Note: the PDK is modified. The flow below ran on IHP SG13G2 with a modified .lib file, in which the cells' delays, pin capacitances and power were randomly rescaled. The results are therefore not those of the original IHP SG13G2. The other PDK files (.lef, .gds, wire RC) are unchanged.

--- src/rtl/cram_cfg_pkg.sv ---
// rtl/cram_cfg_pkg.sv - shared types and constants for the cram16x4 configuration loader
package cram_cfg_pkg;

  localparam int CRAM_ROWS = 16;
  localparam int CRAM_COLS = 4;
  localparam int ROW_W     = 4;
  localparam int CNT_W     = 8;

  typedef enum logic [1:0] {
    OP_WRITE = 2'b00,
    OP_CLEAR = 2'b01,
    OP_READ  = 2'b10,
    OP_ILL   = 2'b11
  } cram_op_e;

  typedef enum logic [2:0] {
    ST_IDLE  = 3'd0,
    ST_SETUP = 3'd1,
    ST_PULSE = 3'd2,
    ST_HOLD  = 3'd3,
    ST_CLEAR = 3'd4,
    ST_READ  = 3'd5
  } cram_state_e;

  // The phase counter runs down to zero, so a phase of N cycles loads N-1.
  function automatic logic [CNT_W-1:0] cnt_load(input int cycles);
    return CNT_W'(cycles - 1);
  endfunction

endpackage

--- src/rtl/cram_row_decoder.sv ---
// rtl/cram_row_decoder.sv - 4-to-16 one-hot row decoder with enable
module cram_row_decoder
  import cram_cfg_pkg::*;
(
  input  logic                 en,
  input  logic [ROW_W-1:0]     row,
  output logic [CRAM_ROWS-1:0] onehot
);

  always_comb begin
    onehot = '0;
    if (en) onehot[row] = 1'b1;
  end

endmodule

--- src/rtl/cram_cfg_loader.sv ---
// rtl/cram_cfg_loader.sv - cram16x4 wordline/bitline programming sequencer
// Optional row readback is enabled by defining CRAM_READBACK_EN.
module cram_cfg_loader
  import cram_cfg_pkg::*;
#(
  parameter int SETUP_CYC = 2,
  parameter int PULSE_CYC = 4,
  parameter int HOLD_CYC  = 1,
  parameter int CLR_CYC   = 8
) (
  input  logic                 clk,
  input  logic                 reset,
  input  logic                 cmd_valid,
  output logic                 cmd_ready,
  input  logic [1:0]           cmd_op,
  input  logic [ROW_W-1:0]     cmd_row,
  input  logic [CRAM_COLS-1:0] cmd_data,
  output logic                 done,
  output logic                 err,
  output logic                 busy,
  output logic                 prog,
  output logic [CRAM_ROWS-1:0] wl,
  output logic [CRAM_ROWS-1:0] pgate,
  output logic [CRAM_ROWS-1:0] reset_b,
  output logic [CRAM_ROWS-1:0] vdd_cntl,
  output logic [CRAM_COLS-1:0] bl_out,
  output logic                 bl_oe,
  input  logic [CRAM_COLS-1:0] bl_in,
  output logic                 rd_valid,
  output logic [CRAM_COLS-1:0] rd_data
);

  cram_state_e          state, state_nxt;
  cram_op_e             op;
  logic [CNT_W-1:0]     cnt, cnt_nxt;
  logic [ROW_W-1:0]     row_q, row_nxt;
  logic [CRAM_COLS-1:0] data_q, data_nxt;
  logic                 accept;
  logic                 done_nxt, err_nxt;
  logic                 dec_en, drive;
  logic [CRAM_ROWS-1:0] dec_oh;
  logic [CRAM_ROWS-1:0] wl_nxt, pgate_nxt, vdd_nxt, reset_b_nxt;
  logic [CRAM_COLS-1:0] bl_out_nxt;
  logic                 bl_oe_nxt;

  assign op        = cram_op_e'(cmd_op);
  assign cmd_ready = (state == ST_IDLE) && !reset;
  assign accept    = cmd_valid && cmd_ready;
  assign row_nxt   = accept ? cmd_row  : row_q;
  assign data_nxt  = accept ? cmd_data : data_q;

  always_ff @(posedge clk) begin
    if (reset) begin
      state  <= ST_IDLE;
      cnt    <= '0;
      row_q  <= '0;
      data_q <= '0;
    end else begin
      state  <= state_nxt;
      cnt    <= cnt_nxt;
      row_q  <= row_nxt;
      data_q <= data_nxt;
    end
  end

  always_comb begin
    state_nxt = state;
    cnt_nxt   = (cnt != '0) ? cnt - 1'b1 : cnt;
    done_nxt  = 1'b0;
    err_nxt   = 1'b0;
    case (state)
      ST_IDLE: begin
        if (accept) begin
          case (op)
            OP_WRITE: begin
              state_nxt = ST_SETUP;
              cnt_nxt   = cnt_load(SETUP_CYC);
            end
            OP_CLEAR: begin
              state_nxt = ST_CLEAR;
              cnt_nxt   = cnt_load(CLR_CYC);
            end
`ifdef CRAM_READBACK_EN
            OP_READ: begin
              state_nxt = ST_READ;
              cnt_nxt   = cnt_load(PULSE_CYC);
            end
`endif
            default: begin
              done_nxt = 1'b1;
              err_nxt  = 1'b1;
            end
          endcase
        end
      end
      ST_SETUP: begin
        if (cnt == '0) begin
          state_nxt = ST_PULSE;
          cnt_nxt   = cnt_load(PULSE_CYC);
        end
      end
      ST_PULSE: begin
        if (cnt == '0) begin
          state_nxt = ST_HOLD;
          cnt_nxt   = cnt_load(HOLD_CYC);
        end
      end
      ST_HOLD, ST_CLEAR, ST_READ: begin
        if (cnt == '0) begin
          state_nxt = ST_IDLE;
          done_nxt  = 1'b1;
        end
      end
      default: state_nxt = ST_IDLE;
    endcase
  end

  // Outputs are decoded from the next state and registered, so the array pins never glitch.
  assign dec_en = (state_nxt == ST_PULSE) || (state_nxt == ST_READ);

  cram_row_decoder u_row_dec (
    .en     (dec_en),
    .row    (row_nxt),
    .onehot (dec_oh)
  );

  always_comb begin
    drive       = (state_nxt == ST_SETUP) || (state_nxt == ST_PULSE) || (state_nxt == ST_HOLD);
    wl_nxt      = dec_oh;
    pgate_nxt   = dec_oh;
    vdd_nxt     = (state_nxt == ST_PULSE) ? dec_oh : '0;
    reset_b_nxt = (state_nxt == ST_CLEAR) ? '0 : '1;
    bl_oe_nxt   = drive;
    bl_out_nxt  = drive ? data_nxt : '0;
  end

  always_ff @(posedge clk) begin
    if (reset) begin
      wl       <= '0;
      pgate    <= '0;
      reset_b  <= '1;
      vdd_cntl <= '0;
      bl_out   <= '0;
      bl_oe    <= 1'b0;
      done     <= 1'b0;
      err      <= 1'b0;
      busy     <= 1'b0;
    end else begin
      wl       <= wl_nxt;
      pgate    <= pgate_nxt;
      reset_b  <= reset_b_nxt;
      vdd_cntl <= vdd_nxt;
      bl_out   <= bl_out_nxt;
      bl_oe    <= bl_oe_nxt;
      done     <= done_nxt;
      err      <= err_nxt;
      busy     <= (state_nxt != ST_IDLE);
    end
  end

  assign prog = busy;

`ifdef CRAM_READBACK_EN
  // The bitlines are sensed on the final cycle of the read pulse.
  always_ff @(posedge clk) begin
    if (reset) begin
      rd_valid <= 1'b0;
      rd_data  <= '0;
    end else begin
      rd_valid <= (state == ST_READ) && (cnt == '0);
      if ((state == ST_READ) && (cnt == '0)) rd_data <= bl_in;
    end
  end
`else
  logic unused_bl_in;
  assign unused_bl_in = ^bl_in;
  assign rd_valid     = 1'b0;
  assign rd_data      = '0;
`endif

endmodule

--- config.mk ---
export PLATFORM = ihp-sg13g2
export DESIGN_NAME = cram_cfg_loader
export DESIGN_NICKNAME = d
export VERILOG_FILES = /design/src/rtl/cram_cfg_pkg.sv /design/src/rtl/cram_row_decoder.sv /design/src/rtl/cram_cfg_loader.sv
export SDC_FILE = /design/constraint.sdc
export NUM_CORES = 1
export LEC_CHECK = 0
export ABC_CLOCK_PERIOD_IN_PS = 1300
export BUFFER_PORTS_ARGS = -buffer_cell sg13g2_buf_2
export CORE_MARGIN = 20
export CORE_UTILIZATION = 42
export CTS_CLUSTER_SIZE = 6
export DETAILED_ROUTE_END_ITERATION = 7
export LIB_FILES = /design/modified/sg13g2_stdcell_typ_1p20V_25C.lib
export PLACE_DENSITY = 0.68
export SLEW_MARGIN = 10
export SYNTH_ARGS = -nofsm -noshare
export SYNTH_HDL_FRONTEND = slang
export SYNTH_SLANG_ARGS = --single-unit
--- constraint.sdc ---
create_clock -name clk -period 1.3 [get_ports clk]
set_clock_uncertainty 0.1 [all_clocks]
set_input_delay 0.065 -clock clk [delete_from_list [all_inputs] [get_ports clk]]
set_output_delay 0.065 -clock clk [all_outputs]
set_load 0.005 [all_outputs]
--- ihp-sg13g2_excerpts/config.mk ---
# From ihp-sg13g2/config.mk (excerpt)
# The design's config.mk overrides what is set with ?=.
export DONT_USE_CELLS += \
sg13g2_lgcp_1 \
sg13g2_sighold \
sg13g2_slgcp_1 \
sg13g2_dfrbp_2
export CORE_MARGIN ?= 17.5
export PLACE_DENSITY ?= 0.65
export MIN_ROUTING_LAYER    ?= Metal2
export MAX_ROUTING_LAYER    ?= Metal5
--- ihp-sg13g2_excerpts/tech.lef ---
# From ihp-sg13g2/lef/sg13g2_tech.lef (excerpt)
LAYER Metal2
  TYPE ROUTING ;
  DIRECTION VERTICAL ;
  PITCH 0.48 ;
  WIDTH 0.20 ;
END Metal2
LAYER Metal3
  TYPE ROUTING ;
  DIRECTION HORIZONTAL ;
  PITCH 0.42 ;
  WIDTH 0.20 ;
END Metal3
LAYER Metal4
  TYPE ROUTING ;
  DIRECTION VERTICAL ;
  PITCH 0.48 ;
  WIDTH 0.20 ;
END Metal4
LAYER Metal5
  TYPE ROUTING ;
  DIRECTION HORIZONTAL ;
  PITCH 0.42 ;
  WIDTH 0.20 ;
END Metal5
# From ihp-sg13g2/lef/sg13g2_stdcell.lef (excerpt)
SITE CoreSite
  CLASS CORE ;
  SIZE 0.48 BY 3.78 ;
END CoreSite
--- ihp-sg13g2_excerpts/setRC.tcl ---
# From ihp-sg13g2/setRC.tcl (excerpt)
# kohm/um and pF/um, for estimates until the routed wires are extracted.
set_layer_rc -layer Metal2 -resistance 2.53519E-03 -capacitance 1.69121E-04
set_layer_rc -layer Metal3 -resistance 1.54329E-03 -capacitance 1.82832E-04
set_layer_rc -layer Metal4 -resistance 6.31424E-04 -capacitance 1.66454E-04
set_layer_rc -layer Metal5 -resistance 6.84051E-04 -capacitance 8.57431E-05
set_wire_rc -signal -resistance 2.07259E-03 -capacitance 1.73072E-04
set_wire_rc -clock -resistance 2.48603E-03 -capacitance 1.44812E-04
--- ihp-sg13g2_excerpts/modified/cells.lib ---
/* Modified .lib (not the original IHP SG13G2 values) */
/* An excerpt, not the whole library; the values are the modified ones that the flow read. It holds,
   for a selection of cell families, the type with the most instances after synthesis of run 1. It
   also covers part of the worst setup path after layout of run 1. Some of that path's arcs have
   their delay table, with only the index points near the path's slews and loads. Where several
   tables fit an arc's edges, the slowest sets its delay; tables that set no delay on this path are
   left out. The other tables are samples, cut to their first index points. Other cells, attributes
   and tables are omitted. */
/* /design/modified/sg13g2_stdcell_typ_1p20V_25C.lib (modified) */
library (sg13g2_stdcell_typ_1p20V_25C) {
  delay_model : table_lookup;
  capacitive_load_unit (1,pf);
  leakage_power_unit : "1pW";
  time_unit : "1ns";
  voltage_unit : "1V";
  nom_voltage : 1.2;
  power_lut_template (POWER_7x7ds1) {
    variable_1 : input_transition_time;
    variable_2 : total_output_net_capacitance;
  }
  lu_table_template (TIMING_DELAY_7x7ds1) {
    variable_1 : input_net_transition;
    variable_2 : total_output_net_capacitance;
  }
  power_lut_template (passive_POWER_7x1ds1) {
    variable_1 : input_transition_time;
  }
  cell (sg13g2_a21oi_1) {
    area : 9.072;
    cell_leakage_power : 127.069;
    pin (Y) {
      direction : "output";
      function : "!((A1*A2)+B1)";
    }
    pin (A1) {
      direction : "input";
      capacitance : 0.00265225;
    }
    pin (A2) {
      direction : "input";
      capacitance : 0.00268355;
    }
    pin (B1) {
      direction : "input";
      capacitance : 0.0025329;
    }
  }
  cell (sg13g2_a221oi_1) {
    area : 14.5152;
    pin (Y) {
      direction : "output";
      function : "!((A1*A2)+(B1*B2)+C1)";
      timing () {
        related_pin : "B1";
        timing_sense : negative_unate;
        timing_type : combinational;
        when : "(A1 * !A2 * B2 * !C1)";
        cell_rise (TIMING_DELAY_7x7ds1) {
          index_1 ("0.0186, 0.0966");
          index_2 ("0.001, 0.0234, 0.039");
          values ( \
            "0.083029, 0.257722, 0.377395", \
            "0.106231, 0.283577, 0.403769" \
          );
        }
      }
    }
    pin (A1) {
      direction : "input";
      capacitance : 0.00261056;
    }
    pin (A2) {
      direction : "input";
      capacitance : 0.00264217;
    }
    pin (B1) {
      direction : "input";
      capacitance : 0.00257359;
    }
    pin (B2) {
      direction : "input";
      capacitance : 0.00265812;
    }
    pin (C1) {
      direction : "input";
      capacitance : 0.00251319;
    }
  }
  cell (sg13g2_and2_1) {
    area : 9.072;
    cell_leakage_power : 88.0704;
    pin (X) {
      direction : "output";
      function : "(A*B)";
      timing () {
        related_pin : "B";
        timing_sense : positive_unate;
        timing_type : combinational;
        cell_rise (TIMING_DELAY_7x7ds1) {
          index_1 ("0.174, 0.3294, 0.6408");
          index_2 ("0.001, 0.0234, 0.039");
          values ( \
            "0.117946, 0.185942, 0.227897", \
            "0.147133, 0.217553, 0.259433", \
            "0.187099, 0.264947, 0.306378" \
          );
        }
      }
    }
    pin (A) {
      direction : "input";
      capacitance : 0.00246628;
    }
    pin (B) {
      direction : "input";
      capacitance : 0.00246004;
    }
  }
  cell (sg13g2_buf_1) {
    area : 7.2576;
    cell_leakage_power : 84.9441;
    pin (X) {
      direction : "output";
      function : "A";
      internal_power () {
        related_pin : "A";
        rise_power (POWER_7x7ds1) {
          index_1 ("0.0186, 0.0966, 0.174");
          index_2 ("0.001, 0.0234, 0.039");
          values ( \
            "0.00971451, 0.0104115, 0.0103936", \
            "0.00925318, 0.00982449, 0.00995505", \
            "0.00931777, 0.00973687, 0.00975152" \
          );
        }
      }
    }
    pin (A) {
      direction : "input";
      capacitance : 0.00296504;
    }
  }
  cell (sg13g2_buf_2) {
    area : 9.072;
    pin (X) {
      direction : "output";
      function : "A";
      timing () {
        related_pin : "A";
        timing_sense : positive_unate;
        timing_type : combinational;
        cell_rise (TIMING_DELAY_7x7ds1) {
          index_1 ("0.0966, 0.174");
          index_2 ("0.001, 0.0468");
          values ( \
            "0.0635857, 0.112012", \
            "0.0800584, 0.129492" \
          );
        }
      }
    }
    pin (A) {
      direction : "input";
      capacitance : 0.00343123;
    }
  }
  cell (sg13g2_dfrbpq_1) {
    area : 48.9888;
    cell_leakage_power : 454.359;
    pin (Q) {
      direction : "output";
      function : "IQ";
      timing () {
        related_pin : "CLK";
        timing_sense : non_unate;
        timing_type : rising_edge;
        cell_fall (TIMING_DELAY_7x7ds1) {
          index_1 ("0.0186, 0.0966, 0.174");
          index_2 ("0.0234, 0.039, 0.0648");
          values ( \
            "0.117106, 0.136489, 0.168481", \
            "0.138238, 0.157698, 0.189673", \
            "0.15238, 0.171819, 0.203783" \
          );
        }
      }
    }
    pin (CLK) {
      direction : "input";
      capacitance : 0.00293586;
      internal_power () {
        rise_power (passive_POWER_7x1ds1) {
          index_1 ("0.0186, 0.0966");
          values ( \
            "0.0174539, 0.0168436" \
          );
        }
      }
    }
    pin (D) {
      direction : "input";
      capacitance : 0.0015048;
    }
    pin (RESET_B) {
      direction : "input";
      capacitance : 0.00539186;
    }
    ff (IQ,IQN) {
      clear : "RESET_B'";
      clocked_on : "CLK";
      next_state : "D";
    }
  }
  cell (sg13g2_inv_1) {
    area : 5.4432;
    cell_leakage_power : 44.7323;
    pin (Y) {
      direction : "output";
      function : "!(A)";
      timing () {
        related_pin : "A";
        timing_sense : negative_unate;
        timing_type : combinational;
        cell_rise (TIMING_DELAY_7x7ds1) {
          index_1 ("0.0186, 0.0966, 0.174");
          index_2 ("0.001, 0.0234, 0.039");
          values ( \
            "0.0117219, 0.0483912, 0.0730381", \
            "0.022705, 0.072606, 0.0982349", \
            "0.0281918, 0.0917871, 0.120405" \
          );
        }
      }
    }
    pin (A) {
      direction : "input";
      capacitance : 0.00335492;
    }
  }
  cell (sg13g2_mux2_1) {
    area : 18.144;
    cell_leakage_power : 182.291;
    pin (X) {
      direction : "output";
      function : "(!S*A0)+(S*A1)";
    }
    pin (A0) {
      direction : "input";
      capacitance : 0.00244688;
    }
    pin (A1) {
      direction : "input";
      capacitance : 0.00253846;
    }
    pin (S) {
      direction : "input";
      capacitance : 0.00444427;
    }
  }
  cell (sg13g2_mux2_2) {
    area : 19.9584;
    pin (X) {
      direction : "output";
      function : "(!S*A0)+(S*A1)";
      timing () {
        related_pin : "S";
        timing_sense : negative_unate;
        timing_type : combinational;
        when : "(A0 * !A1)";
        cell_fall (TIMING_DELAY_7x7ds1) {
          index_1 ("0.0186, 0.0966");
          index_2 ("0.001, 0.0468");
          values ( \
            "0.111972, 0.166988", \
            "0.135322, 0.190514" \
          );
        }
      }
    }
    pin (A0) {
      direction : "input";
      capacitance : 0.00243943;
    }
    pin (A1) {
      direction : "input";
      capacitance : 0.00253024;
    }
    pin (S) {
      direction : "input";
      capacitance : 0.00443712;
    }
  }
  cell (sg13g2_nand2_1) {
    area : 7.2576;
    cell_leakage_power : 84.4954;
    pin (Y) {
      direction : "output";
      function : "!(A*B)";
      timing () {
        related_pin : "A";
        timing_sense : negative_unate;
        timing_type : combinational;
        cell_rise (TIMING_DELAY_7x7ds1) {
          index_1 ("0.0186, 0.0966");
          index_2 ("0.001, 0.0234");
          values ( \
            "0.0145395, 0.0555906", \
            "0.0279716, 0.0828883" \
          );
        }
      }
      internal_power () {
        related_pin : "B";
        rise_power (POWER_7x7ds1) {
          index_1 ("0.0186, 0.0966");
          index_2 ("0.001, 0.0234");
          values ( \
            "0.00278132, 0.00299168", \
            "0.0025638, 0.00279759" \
          );
        }
      }
    }
    pin (A) {
      direction : "input";
      capacitance : 0.00259734;
    }
    pin (B) {
      direction : "input";
      capacitance : 0.00268031;
    }
  }
  cell (sg13g2_nor2_1) {
    area : 7.2576;
    cell_leakage_power : 109.459;
    pin (Y) {
      direction : "output";
      function : "!(A+B)";
    }
    pin (A) {
      direction : "input";
      capacitance : 0.00380085;
    }
    pin (B) {
      direction : "input";
      capacitance : 0.00364882;
    }
  }
  cell (sg13g2_nor3_1) {
    area : 9.072;
    pin (Y) {
      direction : "output";
      function : "!(A+B+C)";
      timing () {
        related_pin : "B";
        timing_sense : negative_unate;
        timing_type : combinational;
        cell_fall (TIMING_DELAY_7x7ds1) {
          index_1 ("0.0186, 0.0966");
          index_2 ("0.001, 0.0234");
          values ( \
            "0.0158689, 0.0445502", \
            "0.0322076, 0.0715807" \
          );
        }
      }
    }
    pin (A) {
      direction : "input";
      capacitance : 0.00376372;
    }
    pin (B) {
      direction : "input";
      capacitance : 0.00377783;
    }
    pin (C) {
      direction : "input";
      capacitance : 0.00362345;
    }
  }
  cell (sg13g2_o21ai_1) {
    area : 9.072;
    cell_leakage_power : 113.976;
    pin (Y) {
      direction : "output";
      function : "!((A1+A2)*B1)";
      timing () {
        related_pin : "A1";
        timing_sense : negative_unate;
        timing_type : combinational;
        cell_rise (TIMING_DELAY_7x7ds1) {
          index_1 ("0.0186, 0.0966");
          index_2 ("0.001, 0.0234, 0.039");
          values ( \
            "0.0534732, 0.178902, 0.264787", \
            "0.0762786, 0.204826, 0.290938" \
          );
        }
      }
    }
    pin (A1) {
      direction : "input";
      capacitance : 0.00293325;
    }
    pin (A2) {
      direction : "input";
      capacitance : 0.00290632;
    }
    pin (B1) {
      direction : "input";
      capacitance : 0.00279238;
    }
  }
  cell (sg13g2_or3_1) {
    area : 12.7008;
    cell_leakage_power : 81.6884;
    pin (X) {
      direction : "output";
      function : "(A+B+C)";
      timing () {
        related_pin : "A";
        timing_sense : positive_unate;
        timing_type : combinational;
        cell_rise (TIMING_DELAY_7x7ds1) {
          index_1 ("0.0186, 0.0966");
          index_2 ("0.001, 0.0234");
          values ( \
            "0.0438984, 0.089894", \
            "0.0717006, 0.117964" \
          );
        }
      }
    }
    pin (A) {
      direction : "input";
      capacitance : 0.00303525;
    }
    pin (B) {
      direction : "input";
      capacitance : 0.00295733;
    }
    pin (C) {
      direction : "input";
      capacitance : 0.0028116;
    }
  }
  cell (sg13g2_tiehi) {
    area : 7.2576;
    cell_leakage_power : 69.6793;
    pin (L_HI) {
      direction : "output";
      function : "1";
    }
  }
  cell (sg13g2_xnor2_1) {
    area : 14.5152;
    cell_leakage_power : 225.93;
    pin (Y) {
      direction : "output";
      function : "!(A^B)";
      timing () {
        related_pin : "A";
        timing_sense : non_unate;
        timing_type : combinational;
        cell_rise (TIMING_DELAY_7x7ds1) {
          index_1 ("0.0186, 0.0966");
          index_2 ("0.001, 0.0234, 0.039");
          values ( \
            "0.0304618, 0.104392, 0.154754", \
            "0.0458852, 0.122406, 0.172972" \
          );
        }
      }
    }
    pin (A) {
      direction : "input";
      capacitance : 0.00607153;
    }
    pin (B) {
      direction : "input";
      capacitance : 0.00549537;
    }
  }
}
(results with the modified .lib)
# Word level (Yosys, flattened, before mapping)
# Index checks and enable logic that the tools add are counted.
# Widths: inputs -> output; s select.
[totals]
ff_bits = 75
latch_bits = 0
ramBits = 0
romBits = 0
in_bits = 17
output_inout_bits = 79
elab_cells = 68
mem_count = 0
[classes]
n_addsub = 1
n_mul = 0
n_div = 0
magnitude_cmp = 2
n_eq_ne = 11
n_shift = 0
mux = 22
bitwise_logic = 3
reduce_logical = 17
[ops]
columns = ["op", "n"]
rows = [
  ["$mux 16", 2],
  ["$mux 8", 4],
  ["$pmux 8 s3", 1],
  ["$pmux 8 s2", 1],
  ["$eq 3x2->1 const B", 4],
  ["$eq 3x3->1 const B", 4],
  ["$mux 3", 4],
  ["$pmux 3 s4", 1],
  ["$logic_not 8->1", 1],
  ["$mux 4", 2],
  ["$reduce_bool 8->1", 1],
  ["$reduce_or 2->1", 4],
  ["$sub 8x1->8 const B", 1],
  ["$eq 3x1->1 const B", 2],
  ["$pmux 3 s2", 1],
  ["$lt 4x5->1 const B", 1],
  ["$demux 1 s4", 1],
  ["$ge 4x1->1 const B", 1],
  ["$mux 1", 4],
  ["$logic_and 1x1->1", 3],
  ["$logic_not 3->1", 1],
  ["$logic_or 1x1->1", 3],
  ["$not 1->1", 3],
  ["$reduce_bool 3->1", 1],
  ["other kinds (5)", 5],
]

# Longest topological paths before layout
# Gate-level depths: netlist of run 1.
[logic_depth]
ltp_word = 10
depth_mapped = 9
ltp_nobuf = 5

# Hierarchy
# Synthesis of run 1 repeated with hierarchy kept, for this count alone.
[hier_totals]
cells_unflattened = 266
hier_area_um2 = 4822.6
[modules_own_cells]
columns = ["module", "n_inst", "cells_each", "area_each_um2", "seq_area_each_um2"]
rows = [
  ["cram_cfg_loader", 1, 243, 4615.8, 2939.3],
  ["cram_row_decoder", 1, 23, 206.8, 0.0],
]

# Worst setup path after synthesis of run 1
# OpenSTA, ideal clock, no wires.
[synth_timing]
path_type = "reg2reg"
from = "reg cnt[4]"
to = "reg pgate[10]"
arrival_time_ns = 0.804
setup_slack_ns = 0.331
path_stages_with_launch = 8
path_buffers = 2
path_cell_list = "dfrbpq_1 > nor4_1 > and2_1 > mux2_2 > a221oi_1 > buf_2 > buf_8 > nor3_1"
[synth_via]
elab_chain_cells = 6
word_cells_on_any_way = 9
classes_between = "eq/ne: 2; mux: 5; reduce/logical: 2"
[synth_lines]
columns = ["item", "line", "rtl"]
rows = [
  ["start, declared", "cram_cfg_loader.sv:35", "logic [CNT_W-1:0] cnt, cnt_nxt;"],
  ["start signal, assigned", "cram_cfg_loader.sv:60", "cnt <= cnt_nxt;"],
  ["$logic_not 8->1 (*)", "cram_cfg_loader.sv:97, cram_cfg_loader.sv:103, cram_cfg_loader.sv:109", ""],
  ["$mux 3, on equally long branches", "cram_cfg_loader.sv:109, cram_cfg_loader.sv:97, cram_cfg_loader.sv:103", ""],
  ["$pmux 3 s4 (*)", "cram_cfg_loader.sv:71", "case (state)"],
  ["$eq 3x2->1 or $eq 3x3->1 (tied branches)", "cram_cfg_loader.sv:119", "assign dec_en = (state_nxt == ST_PULSE) || (state_nxt == ST_READ);"],
  ["$logic_or 1x1->1 (*)", "cram_cfg_loader.sv:119", ""],
  ["$mux 16 (*)", "cram_row_decoder.sv:12", "if (en) onehot[row] = 1'b1;"],
  ["end signal, assigned", "cram_cfg_loader.sv:150", "pgate <= pgate_nxt;"],
  ["end, declared", "cram_cfg_loader.sv:23", "output logic [CRAM_ROWS-1:0] pgate,"],
]
# Every way passes the cells marked *; elsewhere a longest branch is shown, timed or not.
# A chain may end at the register's enable or synchronous reset.

# Worst setup path after layout of run 1
[layout_timing]
from = "reg cnt[4]"
to = "reg pgate[7]"
# Same word-level chain as after synthesis.

# The excerpt's cells in the synthesized netlist of run 1
[synth_cells_by_type]
columns = ["cell_type", "n", "area_um2"]
rows = [
  ["dfrbpq_1", 60, 2939.3],
  ["nand2_1", 45, 326.6],
  ["buf_1", 41, 297.6],
  ["nor2_1", 31, 225.0],
  ["a21oi_1", 21, 190.5],
  ["nor3_1", 19, 172.4],
  ["o21ai_1", 10, 90.7],
  ["and2_1", 8, 72.6],
  ["inv_1", 6, 32.7],
  ["mux2_1", 4, 72.6],
  ["or3_1", 3, 38.1],
  ["xnor2_1", 2, 29.0],
  ["mux2_2", 1, 20.0],
  ["a221oi_1", 1, 14.5],
  ["buf_2", 1, 9.1],
  ["tiehi", 1, 7.3],
  ["other types (16)", 44, 502.5],
  ["total", 298, 5040.3],
]

# Worst setup path after layout of run 1, arc by arc
# With extracted wires. A load is pins plus wire; the timer also models wire resistance, so a delay can differ from the table's value at that load.
[layout_launch]
path_type = "reg2reg"
launch_clk_at_ns = 0.2360
[layout_arcs]
columns = ["cell_type", "pins", "edge_in_out", "wire_delay_in_ns", "input_slew_ns", "fanout", "load_pF", "cell_delay_ns"]
rows = [
  ["dfrbpq_1", "CLK to Q", "rise to fall", 0.0000, 0.0197, 5, 0.0237, 0.1176],
  ["nor4_1", "A to Y", "fall to rise", 0.0002, 0.0440, 4, 0.0158, 0.1741],
  ["and2_1", "B to X", "rise to rise", 0.0002, 0.1803, 3, 0.0161, 0.1651],
  ["mux2_2", "S to X", "rise to fall", 0.0002, 0.0749, 4, 0.0140, 0.1444],
  ["a221oi_1", "B1 to Y", "fall to rise", 0.0002, 0.0359, 1, 0.0042, 0.1132],
  ["buf_2", "A to X", "rise to rise", 0.0000, 0.1072, 8, 0.0404, 0.1072],
  ["buf_1", "A to X", "rise to rise", 0.0008, 0.0627, 7, 0.0333, 0.1100],
  ["nor3_1", "B to Y", "rise to fall", 0.0004, 0.0962, 1, 0.0043, 0.0380],
]
[layout_capture]
arrival_time_ns = 1.2077
required_ns = 1.3739
setup_slack_ns = 0.1662

(results with the modified .lib)
==> results of run 1 <==
==> cells by family (layout without fill, tap and decap cells) <==
kind of cell,Yosys count,in the layout
muxes,5,5
buffers and inverters,53,144
and+or+nand+nor,138,138
other,2,65
DFF,60,60
xor gates and xnor gates,3,3
AOI/OAI and AO/OA,37,37
==> area by class of cell <==
class	count	area [µm²]
Timing Repair Buffer	117	1140
Clock buffer	21	421
Tie cell	65	472
Multi-Input combinational cell	183	1670
Fill cell	627	4860
Sequential cell	60	2940
Inverter	6	32.7
==> registers in the layout, summed over array words and instances (netlist names), 3 cells and up <==
register and count:
data_q 4, vdd_cntl 16, row_q 4, state 3, cnt 8, bl_out 4
pgate 16
==> per-layer routing <==
metal	global-route usage, %	wire [µm]
Metal2	16.4	5440
Metal3	8.58	3960
Metal4	0	155
Metal5	0	0
==> how the worst max path moves through the flow <==
stage,to,depth (start not counted)
global route,pgate[14]$_SDFF_PP0_,7
global placement,pgate[10]$_SDFF_PP0_,7
floorplan,pgate[10]$_SDFF_PP0_,7
CTS,pgate[10]$_SDFF_PP0_,7
detailed placement,pgate[10]$_SDFF_PP0_,7
finish,pgate[7]$_SDFF_PP0_,7
==> cell usage in the layout, fill, tap and decap left out, types with 2 or more instances in the layout <==
master / Yosys / routed
nor3_1: 19 / 19
a21o_1: 3 / 3
inv_1: 6 / 6
o21ai_1: 10 / 10
buf_8: 1 / 17
a22oi_1: 2 / 2
dfrbpq_1: 60 / 60
dlygate4sd3_1: 0 / 13
xnor2_1: 2 / 2
nor2_1: 31 / 31
or3_1: 3 / 3
nor2b_1: 11 / 11
a21oi_1: 21 / 21
tielo: 1 / 5
tiehi: 1 / 60
nand2_1: 45 / 45
nand4_1: 5 / 5
or4_1: 2 / 2
and2_1: 8 / 8
buf_2: 1 / 88
nor4_1: 3 / 3
nand2b_1: 6 / 6
buf_1: 41 / 19
mux2_1: 4 / 4
==> critical path: cells and delay by family, from the launching register on <==
family	cells	cell delay (ps)
AO/OA/AOI/OAI	1	110
buffers and inverters	2	220
flip-flops	1	120
multiplexers	1	140
AND/OR/NAND/NOR	3	380
==> per-stage QoR <==
| stage | cells | cell area, µm² | utilization [%] | power [mW] |
|---|---|---|---|---|
| global placement | 418 | 6040 | 52.4 | 5.08 |
| CTS | 452 | 6670 | 57.9 | 7.34 |
| detailed placement | 418 | 6040 | 52.4 | 5.09 |
| floorplan | 361 | 5500 | - | 4.91 |
| global route | 452 | 6670 | 57.9 | 7.51 |
| finish | 452 | 6670 | 57.9 | 7.30 |
==> power by group through the flow <==
| stage | Sequential (mW) | Combinational, mW | Clock [mW] |
|---|---|---|---|
| after detailed placement | 4.31 | 0.785 | 0 |
| after global routing | 4.29 | 0.910 | 2.30 |
| after floorplan | 4.30 | 0.610 | 0 |
| after CTS | 4.28 | 0.827 | 2.23 |
| after global placement | 4.30 | 0.773 | 0 |
| final | 4.28 | 0.825 | 2.19 |
==> what timing repair did <==
item                                   CTS  global route
resized for setup                        0             0
endpoints found under the hold margin   49             0
hold buffers                            13             0
==> results.sh, run 1 <==
export IMPL_crit_start="cnt[4]$_SDFF_PP0_"
export IMPL_fin_crit_ps=1130
export IMPL_ys_top_cells_by_count="60 x dfrbpq_1, 45 x nand2_1, 41 x buf_1"
export IMPL_crit_chain="nor4_1 -> and2_1 -> mux2_2 -> a221oi_1 -> buf_2 -> buf_1 -> nor3_1"
export IMPL_synth_cell_type_count=32
export IMPL_whs_path_depth=5
export IMPL_cts_made_buffers=17
export IMPL_cp_arrival_ps=1210
export IMPL_start_util_pct=43.7
export IMPL_ff2ff_setup_slack_ps=170
export IMPL_vias=2227
export IMPL_finalMaxSlewViolations=0
export IMPL_grt_max_degree=17
export IMPL_grt_pass1_vias=2225
export IMPL_setup_viol=0
export IMPL_hold_viol=0
export IMPL_postCtsSetupRepairBufs=0
export IMPL_hp_class="input port to flip-flop"
export IMPL_r2r_start="cnt[4]$_SDFF_PP0_"
export IMPL_worstMarginPinSlew_ps=221
export IMPL_hp_start="cmd_valid"
export IMPL_rr_endpoint="pgate[7]$_SDFF_PP0_"
export IMPL_die_w_um=150
export IMPL_yosysTopAreaCell="dfrbpq_1"
export IMPL_setup_ws_ps=166
export IMPL_sw_frac_of_total_pct=13.9
export IMPL_whs_ps=24.7
export IMPL_routedWlPerCell_um=21.1
export IMPL_synth_area_per_cell_um2=16.9
export IMPL_final_nets=467
export IMPL_insertion_delay_ps=240
export IMPL_synth_xor_area_share_pct=0.864
export IMPL_reg2reg_depth=7
export IMPL_synth_compound_area_share_pct=7.05
export IMPL_syn_area_um2=5040
export IMPL_relSlewSlack_pct=91.2
export IMPL_cap_viol_max_count=0
export IMPL_postSynthCellCount=298
export IMPL_overflow=0
export IMPL_drc_errors=0
export IMPL_clock_power_share_pct=30.0
export IMPL_synth_simple_area_share_pct=23.3
export IMPL_crit_required_ps=1370
export IMPL_rows=28
export IMPL_ant_nets=0
export IMPL_cts_sinks=60
export IMPL_ys_seq_area_share_pct=58.3
export IMPL_synth_comb_area_leader="simple AND/OR/NAND/NOR gates"
export IMPL_fp_dieArea_um2=22400
export IMPL_rsz0062_at_grt="no"
export IMPL_irDropWorstVdd_v=0.0134
export IMPL_gp_congestion=0.491
export IMPL_drt_iter0_markers=152
export IMPL_core_area_um2=11500
export IMPL_internal_power_mw=6.28
export IMPL_crit_path_max_incr_delay_ps=170
export IMPL_cts_root_buf="buf_4"
export IMPL_port_buffer_count=86
export IMPL_status="complete, but fails checks"
export IMPL_power_switching_mw=1.02
export IMPL_dr_pass1_iters=4
export IMPL_dp_hpwl_mm=7.65
export IMPL_area_growth_pct=32.4
export IMPL_path_clk_slew_ps=20
export IMPL_ys_seq_elements=60
export IMPL_top_level_ports=96
export IMPL_critical_path_class="flip-flop to flip-flop"
export IMPL_max_clock_freq_mhz=882
export IMPL_synthFlopType="dfrbpq_1"
export IMPL_crit_slowest_cell="nor4_1"
export IMPL_synth_area_leaders="dfrbpq_1 58%, nand2_1 6.5%, buf_1 5.9%, nor2_1 4.5%, a21oi_1 3.8%"
export IMPL_antenna_found_initial=0
export IMPL_synthMuxAreaShare_pct=1.84
export IMPL_fin_crit_sh_pct=87.2
export IMPL_violations="fanout limit"
export IMPL_cts_tree="built"
export IMPL_routed_wl_mm=9.56
export IMPL_endpoint_kind="flip-flop"
export IMPL_viasPerCell=4.93
export IMPL_die_y_um=150
export IMPL_drive_gt1_share_pct=24.1
export IMPL_path_max_fanout=8
export IMPL_synth_top_area_share_pct=58.3
export IMPL_worst_setup_path_start_kind="flip-flop"
export IMPL_grt_usage_pct=6.00
export IMPL_cts_max_level=4
export IMPL_power_density_nw_per_um2=1090
export IMPL_ys_warn_count=1
export IMPL_synth_most_common_cell="dfrbpq_1"
export IMPL_whs_endpoint="row_q[2]$_SDFF_PP0_"
export IMPL_place_ws_ps=189
export IMPL_drv_fanout=1
export IMPL_clock_path_buffers=2
export IMPL_comb_power_share_pct=11.3
export IMPL_final_setup_tns_ps=0
export IMPL_grt_pass1_wl_mm=14.3
export IMPL_seq_power_share_pct=58.7
export IMPL_n_tap_cell=0
export IMPL_leakage_nw=384
export IMPL_n_antenna_cell=0
(Power assumes the default switching activity.)
==> run 2: changes to the inputs <==
--- a/config.mk
+++ b/config.mk
@@ -13,6 +13,7 @@
 export DETAILED_ROUTE_END_ITERATION = 7
 export LIB_FILES = /design/modified/sg13g2_stdcell_typ_1p20V_25C.lib
 export PLACE_DENSITY = 0.68
+export REMOVE_ABC_BUFFERS = 1
 export SLEW_MARGIN = 10
 export SYNTH_ARGS = -nofsm -noshare
 export SYNTH_HDL_FRONTEND = slang
(results with the modified .lib)
==> run 2 against run 1 <==
The flow still finishes with violations (fanout limit). Total power decreased by 0.39%. Sequential power hardly changed. Critical path depth did not move. Global-route usage shrank 0.22 points. Cell area is 0.22% higher. Worst setup slack got worse by 26 ps. Die area unchanged. Register-to-register slack lost 30 ps. Flip-flop and latch count is the same. Critical path type unchanged.
==> results.sh, run 2 (synthesis gave the netlist of run 1 again) <==
export IMPL_routed_wl_mm=9.41
export IMPL_cts_root_buf="buf_4"
export IMPL_grt_max_degree=17
export IMPL_final_cell_mix="87 x buf_2, 60 x dfrbpq_1, 60 x tiehi"
export IMPL_cts_made_buffers=17
export IMPL_regArea_um2=2940
export IMPL_final_setup_tns_ps=0
export IMPL_cp_top_family="simple AND/OR/NAND/NOR gates"
export IMPL_power_density_nw_per_um2=1090
export IMPL_rsz0062_at_grt="no"
export IMPL_n_antenna_cell=0
export IMPL_crit_slowest_cell="nor4_1"
export IMPL_grt_usage_pct=5.77
export IMPL_hold_viol=0
export IMPL_area_growth_pct=32.7
export IMPL_endpoint_kind="flip-flop"
export IMPL_r2r_start="cnt[4]$_SDFF_PP0_"
export IMPL_grt_pass1_vias=2290
export IMPL_final_util_pct=58.0
export IMPL_max_clock_freq_mhz=862
export IMPL_viasPerCell=4.95
export IMPL_whs_path_depth=4
export IMPL_overflow=0
export IMPL_vias=2247
export IMPL_ant_nets=0
export IMPL_port_buffer_count=86
export IMPL_fin_crit_ps=1160
export IMPL_path_max_fanout=8
export IMPL_fillCellCount=636
export IMPL_metal3_length_mm=4.35
export IMPL_dp_hpwl_mm=7.59
export IMPL_drc_errors=0
export IMPL_drt_iter0_markers=103
export IMPL_crit_path_max_incr_delay_ps=170
export IMPL_worst_setup_path_start_kind="flip-flop"
export IMPL_crit_start="cnt[4]$_SDFF_PP0_"
export IMPL_cap_viol_max_count=0
export IMPL_top_regs="pgate (16), vdd_cntl (16), cnt (8)"
export IMPL_setup_ws_ps=140
export IMPL_irDropWorstVdd_v=0.0138
export IMPL_reg2reg_depth=7
export IMPL_hp_start="reset"
export IMPL_ctsResizeCount=0
export IMPL_final_common_cell="buf_2"
export IMPL_cts_tree="built"
export IMPL_fp_dieArea_um2=22400
export IMPL_core_area_um2=11500
export IMPL_gp_congestion=0.497
export IMPL_wl_metal4_um=159
export IMPL_place_ws_ps=144
export IMPL_final_nets=469
export IMPL_whs_endpoint="bl_out[2]$_SDFF_PP0_"
export IMPL_crit_chain="nor4_1 -> and2_1 -> mux2_2 -> a221oi_1 -> buf_2 -> buf_1 -> nor3_1"
export IMPL_critical_path_class="flip-flop to flip-flop"
export IMPL_insertion_delay_ps=240
export IMPL_start_util_pct=43.7
export IMPL_rows=28
export IMPL_cts_sinks=60
export IMPL_clock_path_buffers=2
export IMPL_fin_crit_sh_pct=89.2
export IMPL_n_tap_cell=0
export IMPL_path_clk_slew_ps=20
export IMPL_violations="fanout limit"
export IMPL_wl_metal2_mm=4.90
export IMPL_grt_pass1_wl_mm=14.1
export IMPL_dr_pass1_iters=4
export IMPL_setup_viol=0
export IMPL_placedCellCount=418
export IMPL_ff2ff_setup_slack_ps=140
export IMPL_drv_fanout=1
export IMPL_status="complete, but fails checks"
export IMPL_antenna_found_initial=0
export IMPL_multi_input_area_um2=1670
export IMPL_crit_required_ps=1370
export IMPL_hp_class="input port to flip-flop"
export IMPL_relSlewSlack_pct=90.2
export IMPL_final_cells=454
export IMPL_leakage_nw=379
export IMPL_rr_endpoint="pgate[13]$_SDFF_PP0_"
export IMPL_die_y_um=150
export IMPL_drive_gt1_share_pct=23.6
export IMPL_cts_max_level=4
export IMPL_worstMarginPinSlew_ps=245
export IMPL_top_level_ports=96
export IMPL_finalMaxSlewViolations=0
export IMPL_die_w_um=150
export IMPL_routedWlPerCell_um=20.7
export IMPL_cp_arrival_ps=1230
export IMPL_cp_num_buf_inv=2
[run 2: what timing repair did]
| item | CTS | global route |
|---|---|---|
| hold endpoints to repair | 37 | 0 |
| hold buffers | 15 | 0 |
| setup buffers | 0 | 0 |
[run 2: worst max-delay path by stage]
stage                                 endpoint  cells past startpoint
after floorplan            pgate[0]$_SDFF_PP0_                      5
after global placement     pgate[4]$_SDFF_PP0_                      7
after detailed placement   pgate[4]$_SDFF_PP0_                      7
after CTS                 pgate[13]$_SDFF_PP0_                      7
after global routing      pgate[13]$_SDFF_PP0_                      7
final                     pgate[13]$_SDFF_PP0_                      7
[run 2: worst register-to-register path, delay by kind of cell (launching register included)]
kind            cells  stage delay (ps)
simple gates        3              370
buf+inv             2              230
mux                 1              150
compound gates      1              130
flops               1              120
[run 2: final cells by class]
| cell class | count | share of cell area, % |
|---|---|---|
| flip-flops and latches | 60 | 44.0 |
| tie cells | 65 | 7.05 |
| inverters | 6 | 0.488 |
| repair buffers | 119 | 17.3 |
| clock buffers | 21 | 6.29 |
| multi-input cells | 183 | 24.9 |
[run 2: where the power goes]
part	internal (mW)	total, mW	switching, mW
combinational	0.428	0.807	0.379
sequential	4.21	4.28	0.0664
clock	1.62	2.18	0.557
total	6.26	7.27	1.00
[run 2: per-layer routing]
| layer | vias up | part of all wire [%] | GRT usage (%) |
|---|---|---|---|
| Metal5 | - | 0 | 0 |
| Metal4 | 0 | 1.7 | 0 |
| Metal3 | 41 | 46 | 9.38 |
| Metal2 | 961 | 52 | 14.3 |
| Metal1 | 1245 | - | - |
[run 2: stage by stage]
step	power [mW]	area (µm²)	hold WS, ps
6_report	7.27	6690	10.4
4_1_cts	7.31	6690	2.00
3_5_place_dp	5.07	6020	60.1
5_1_grt	7.48	6690	18.2
3_3_place_gp	5.05	6020	58.6
2_1_floorplan	4.82	5110	-4.10
==> run 3: changes to the inputs <==
--- a/config.mk
+++ b/config.mk
@@ -14,6 +14,7 @@
 export LIB_FILES = /design/modified/sg13g2_stdcell_typ_1p20V_25C.lib
 export PLACE_DENSITY = 0.68
 export REMOVE_ABC_BUFFERS = 1
+export SETUP_SLACK_MARGIN = 0.15
 export SLEW_MARGIN = 10
 export SYNTH_ARGS = -nofsm -noshare
 export SYNTH_HDL_FRONTEND = slang
(results with the modified .lib)
==> run 3 against run 2 <==
The flow still finishes with violations (fanout limit). Via count up 1.0%. Clock power about the same. Cell area up 0.81%. Total power up 0.74%. Critical path type unchanged. Highest routed layer unchanged.
==> results.sh, run 3 (synthesis gave the netlist of run 1 again) <==
export IMPL_crit_path_max_incr_delay_ps=170
export IMPL_top_level_ports=96
export IMPL_crit_required_ps=1370
export IMPL_insertion_delay_ps=240
export IMPL_path_max_fanout=8
export IMPL_final_nets=474
export IMPL_ant_nets=0
export IMPL_multi_input_area_um2=1680
export IMPL_cap_viol_max_count=0
export IMPL_whs_ps=10.6
export IMPL_core_area_um2=11500
export IMPL_cts_made_buffers=17
export IMPL_clock_path_buffers=2
export IMPL_routed_wl_mm=9.48
export IMPL_setup_viol=0
export IMPL_routedWlPerCell_um=20.7
export IMPL_final_cell_mix="88 x buf_2, 60 x dfrbpq_1, 60 x tiehi"
export IMPL_finalMaxSlewViolations=0
export IMPL_dp_hpwl_mm=7.59
export IMPL_grt_usage_pct=5.78
export IMPL_final_setup_tns_ps=0
export IMPL_area_growth_pct=33.8
export IMPL_hold_viol=0
export IMPL_top_regs="pgate (16), vdd_cntl (16), cnt (8)"
export IMPL_n_antenna_cell=0
export IMPL_drv_fanout=1
export IMPL_crit_chain="nor4_2 -> nand2_1 -> a22oi_1 -> buf_1 -> and3_1 -> buf_1 -> nor3_1"
export IMPL_fillCellCount=636
export IMPL_endpoint_kind="flip-flop"
export IMPL_cts_root_buf="buf_4"
export IMPL_grt_pass1_wl_mm=14.1
export IMPL_worst_setup_path_start_kind="flip-flop"
export IMPL_final_cells=459
export IMPL_cts_tree="built"
export IMPL_placedCellCount=418
export IMPL_cp_arrival_ps=1160
export IMPL_path_clk_slew_ps=20
export IMPL_critical_path_class="flip-flop to flip-flop"
export IMPL_die_w_um=150
export IMPL_place_ws_ps=144
export IMPL_drc_errors=0
export IMPL_overflow=0
export IMPL_viasPerCell=4.95
export IMPL_drive_gt1_share_pct=24.2
export IMPL_power_mw=7.32
export IMPL_hp_class="input port to flip-flop"
export IMPL_cts_max_level=4
export IMPL_rsz0062_at_grt="no"
export IMPL_drt_iter0_markers=110
export IMPL_status="complete, but fails checks"
export IMPL_final_common_cell="buf_2"
export IMPL_setup_ws_ps=212
export IMPL_max_clock_freq_mhz=919
export IMPL_grt_max_degree=17
export IMPL_die_y_um=150
export IMPL_cpMostUsedCell="buf_1"
export IMPL_crit_slowest_cell="and3_1"
export IMPL_irDropWorstVdd_v=0.0138
export IMPL_start_util_pct=43.7
export IMPL_fin_crit_sh_pct=83.7
export IMPL_vias=2270
export IMPL_rows=28
export IMPL_leakage_nw=375
export IMPL_fp_dieArea_um2=22400
export IMPL_worstMarginPinSlew_ps=245
export IMPL_power_density_nw_per_um2=1090
export IMPL_dr_pass1_iters=4
export IMPL_fin_crit_ps=1090
export IMPL_grt_pass1_vias=2290
export IMPL_port_buffer_count=86
export IMPL_gp_congestion=0.497
export IMPL_cts_sinks=60
export IMPL_regArea_um2=2940
export IMPL_violations="fanout limit"
export IMPL_n_tap_cell=0
export IMPL_relSlewSlack_pct=90.2
export IMPL_antenna_found_initial=0
-- run 3: path summary, 6_finish.rpt --
kind                          start                    to  slack, ps  cells past startpoint
hold / removal                reset  bl_out[2]$_SDFF_PP0_         10                      4
setup / recovery  cnt[4]$_SDFF_PP0_  pgate[13]$_SDFF_PP0_        210                      7
hold reg to reg   cnt[7]$_SDFF_PP0_     cnt[7]$_SDFF_PP0_         70                      2
setup reg to reg  cnt[4]$_SDFF_PP0_  pgate[13]$_SDFF_PP0_        210                      7
-- run 3: metrics by stage --
stage                     util [%]  area (µm²)
after floorplan                  -        5110
after global placement        52.2        6020
after detailed placement      52.2        6020
after CTS                     58.1        6700
after global routing          58.5        6740
final                         58.5        6740
-- run 3: critical path: cells and delay by family (launching register included) --
kind | cells | cell delay, ps
AND/OR/NAND/NOR | 4 | 420
buffers and inverters | 2 | 210
AO/OA/AOI/OAI | 1 | 160
flip-flops | 1 | 120
-- run 3: repair_timing --
item / CTS / global route
pin swaps: 1 / 3
setup endpoints to repair: 8 / 16
hold endpoints to repair: 37 / 0
hold buffers: 15 / 0
gates resized for setup: 1 / 3
setup buffers: 0 / 5
-- run 3: final cells by class --
class	count	share of cell area, %
inverter	6	0.484
multi-input combinational	183	24.9
clock buffer	21	6.24
timing repair buffer	124	17.7
sequential	60	43.6
tie	65	7.00
-- run 3: metal layers --
metal / vias up / track usage [%] / wire [µm]
Metal1: 1254 / - / -
Metal2: 983 / 14.3 / 4960
Metal3: 33 / 9.40 / 4380
Metal4: 0 / 0 / 143
Metal5: - / 0 / 0
-- run 3: power by group --
group / internal (mW) / switching (mW)
registers: 4.21 / 0.0695
clock network: 1.62 / 0.558
logic: 0.468 / 0.390
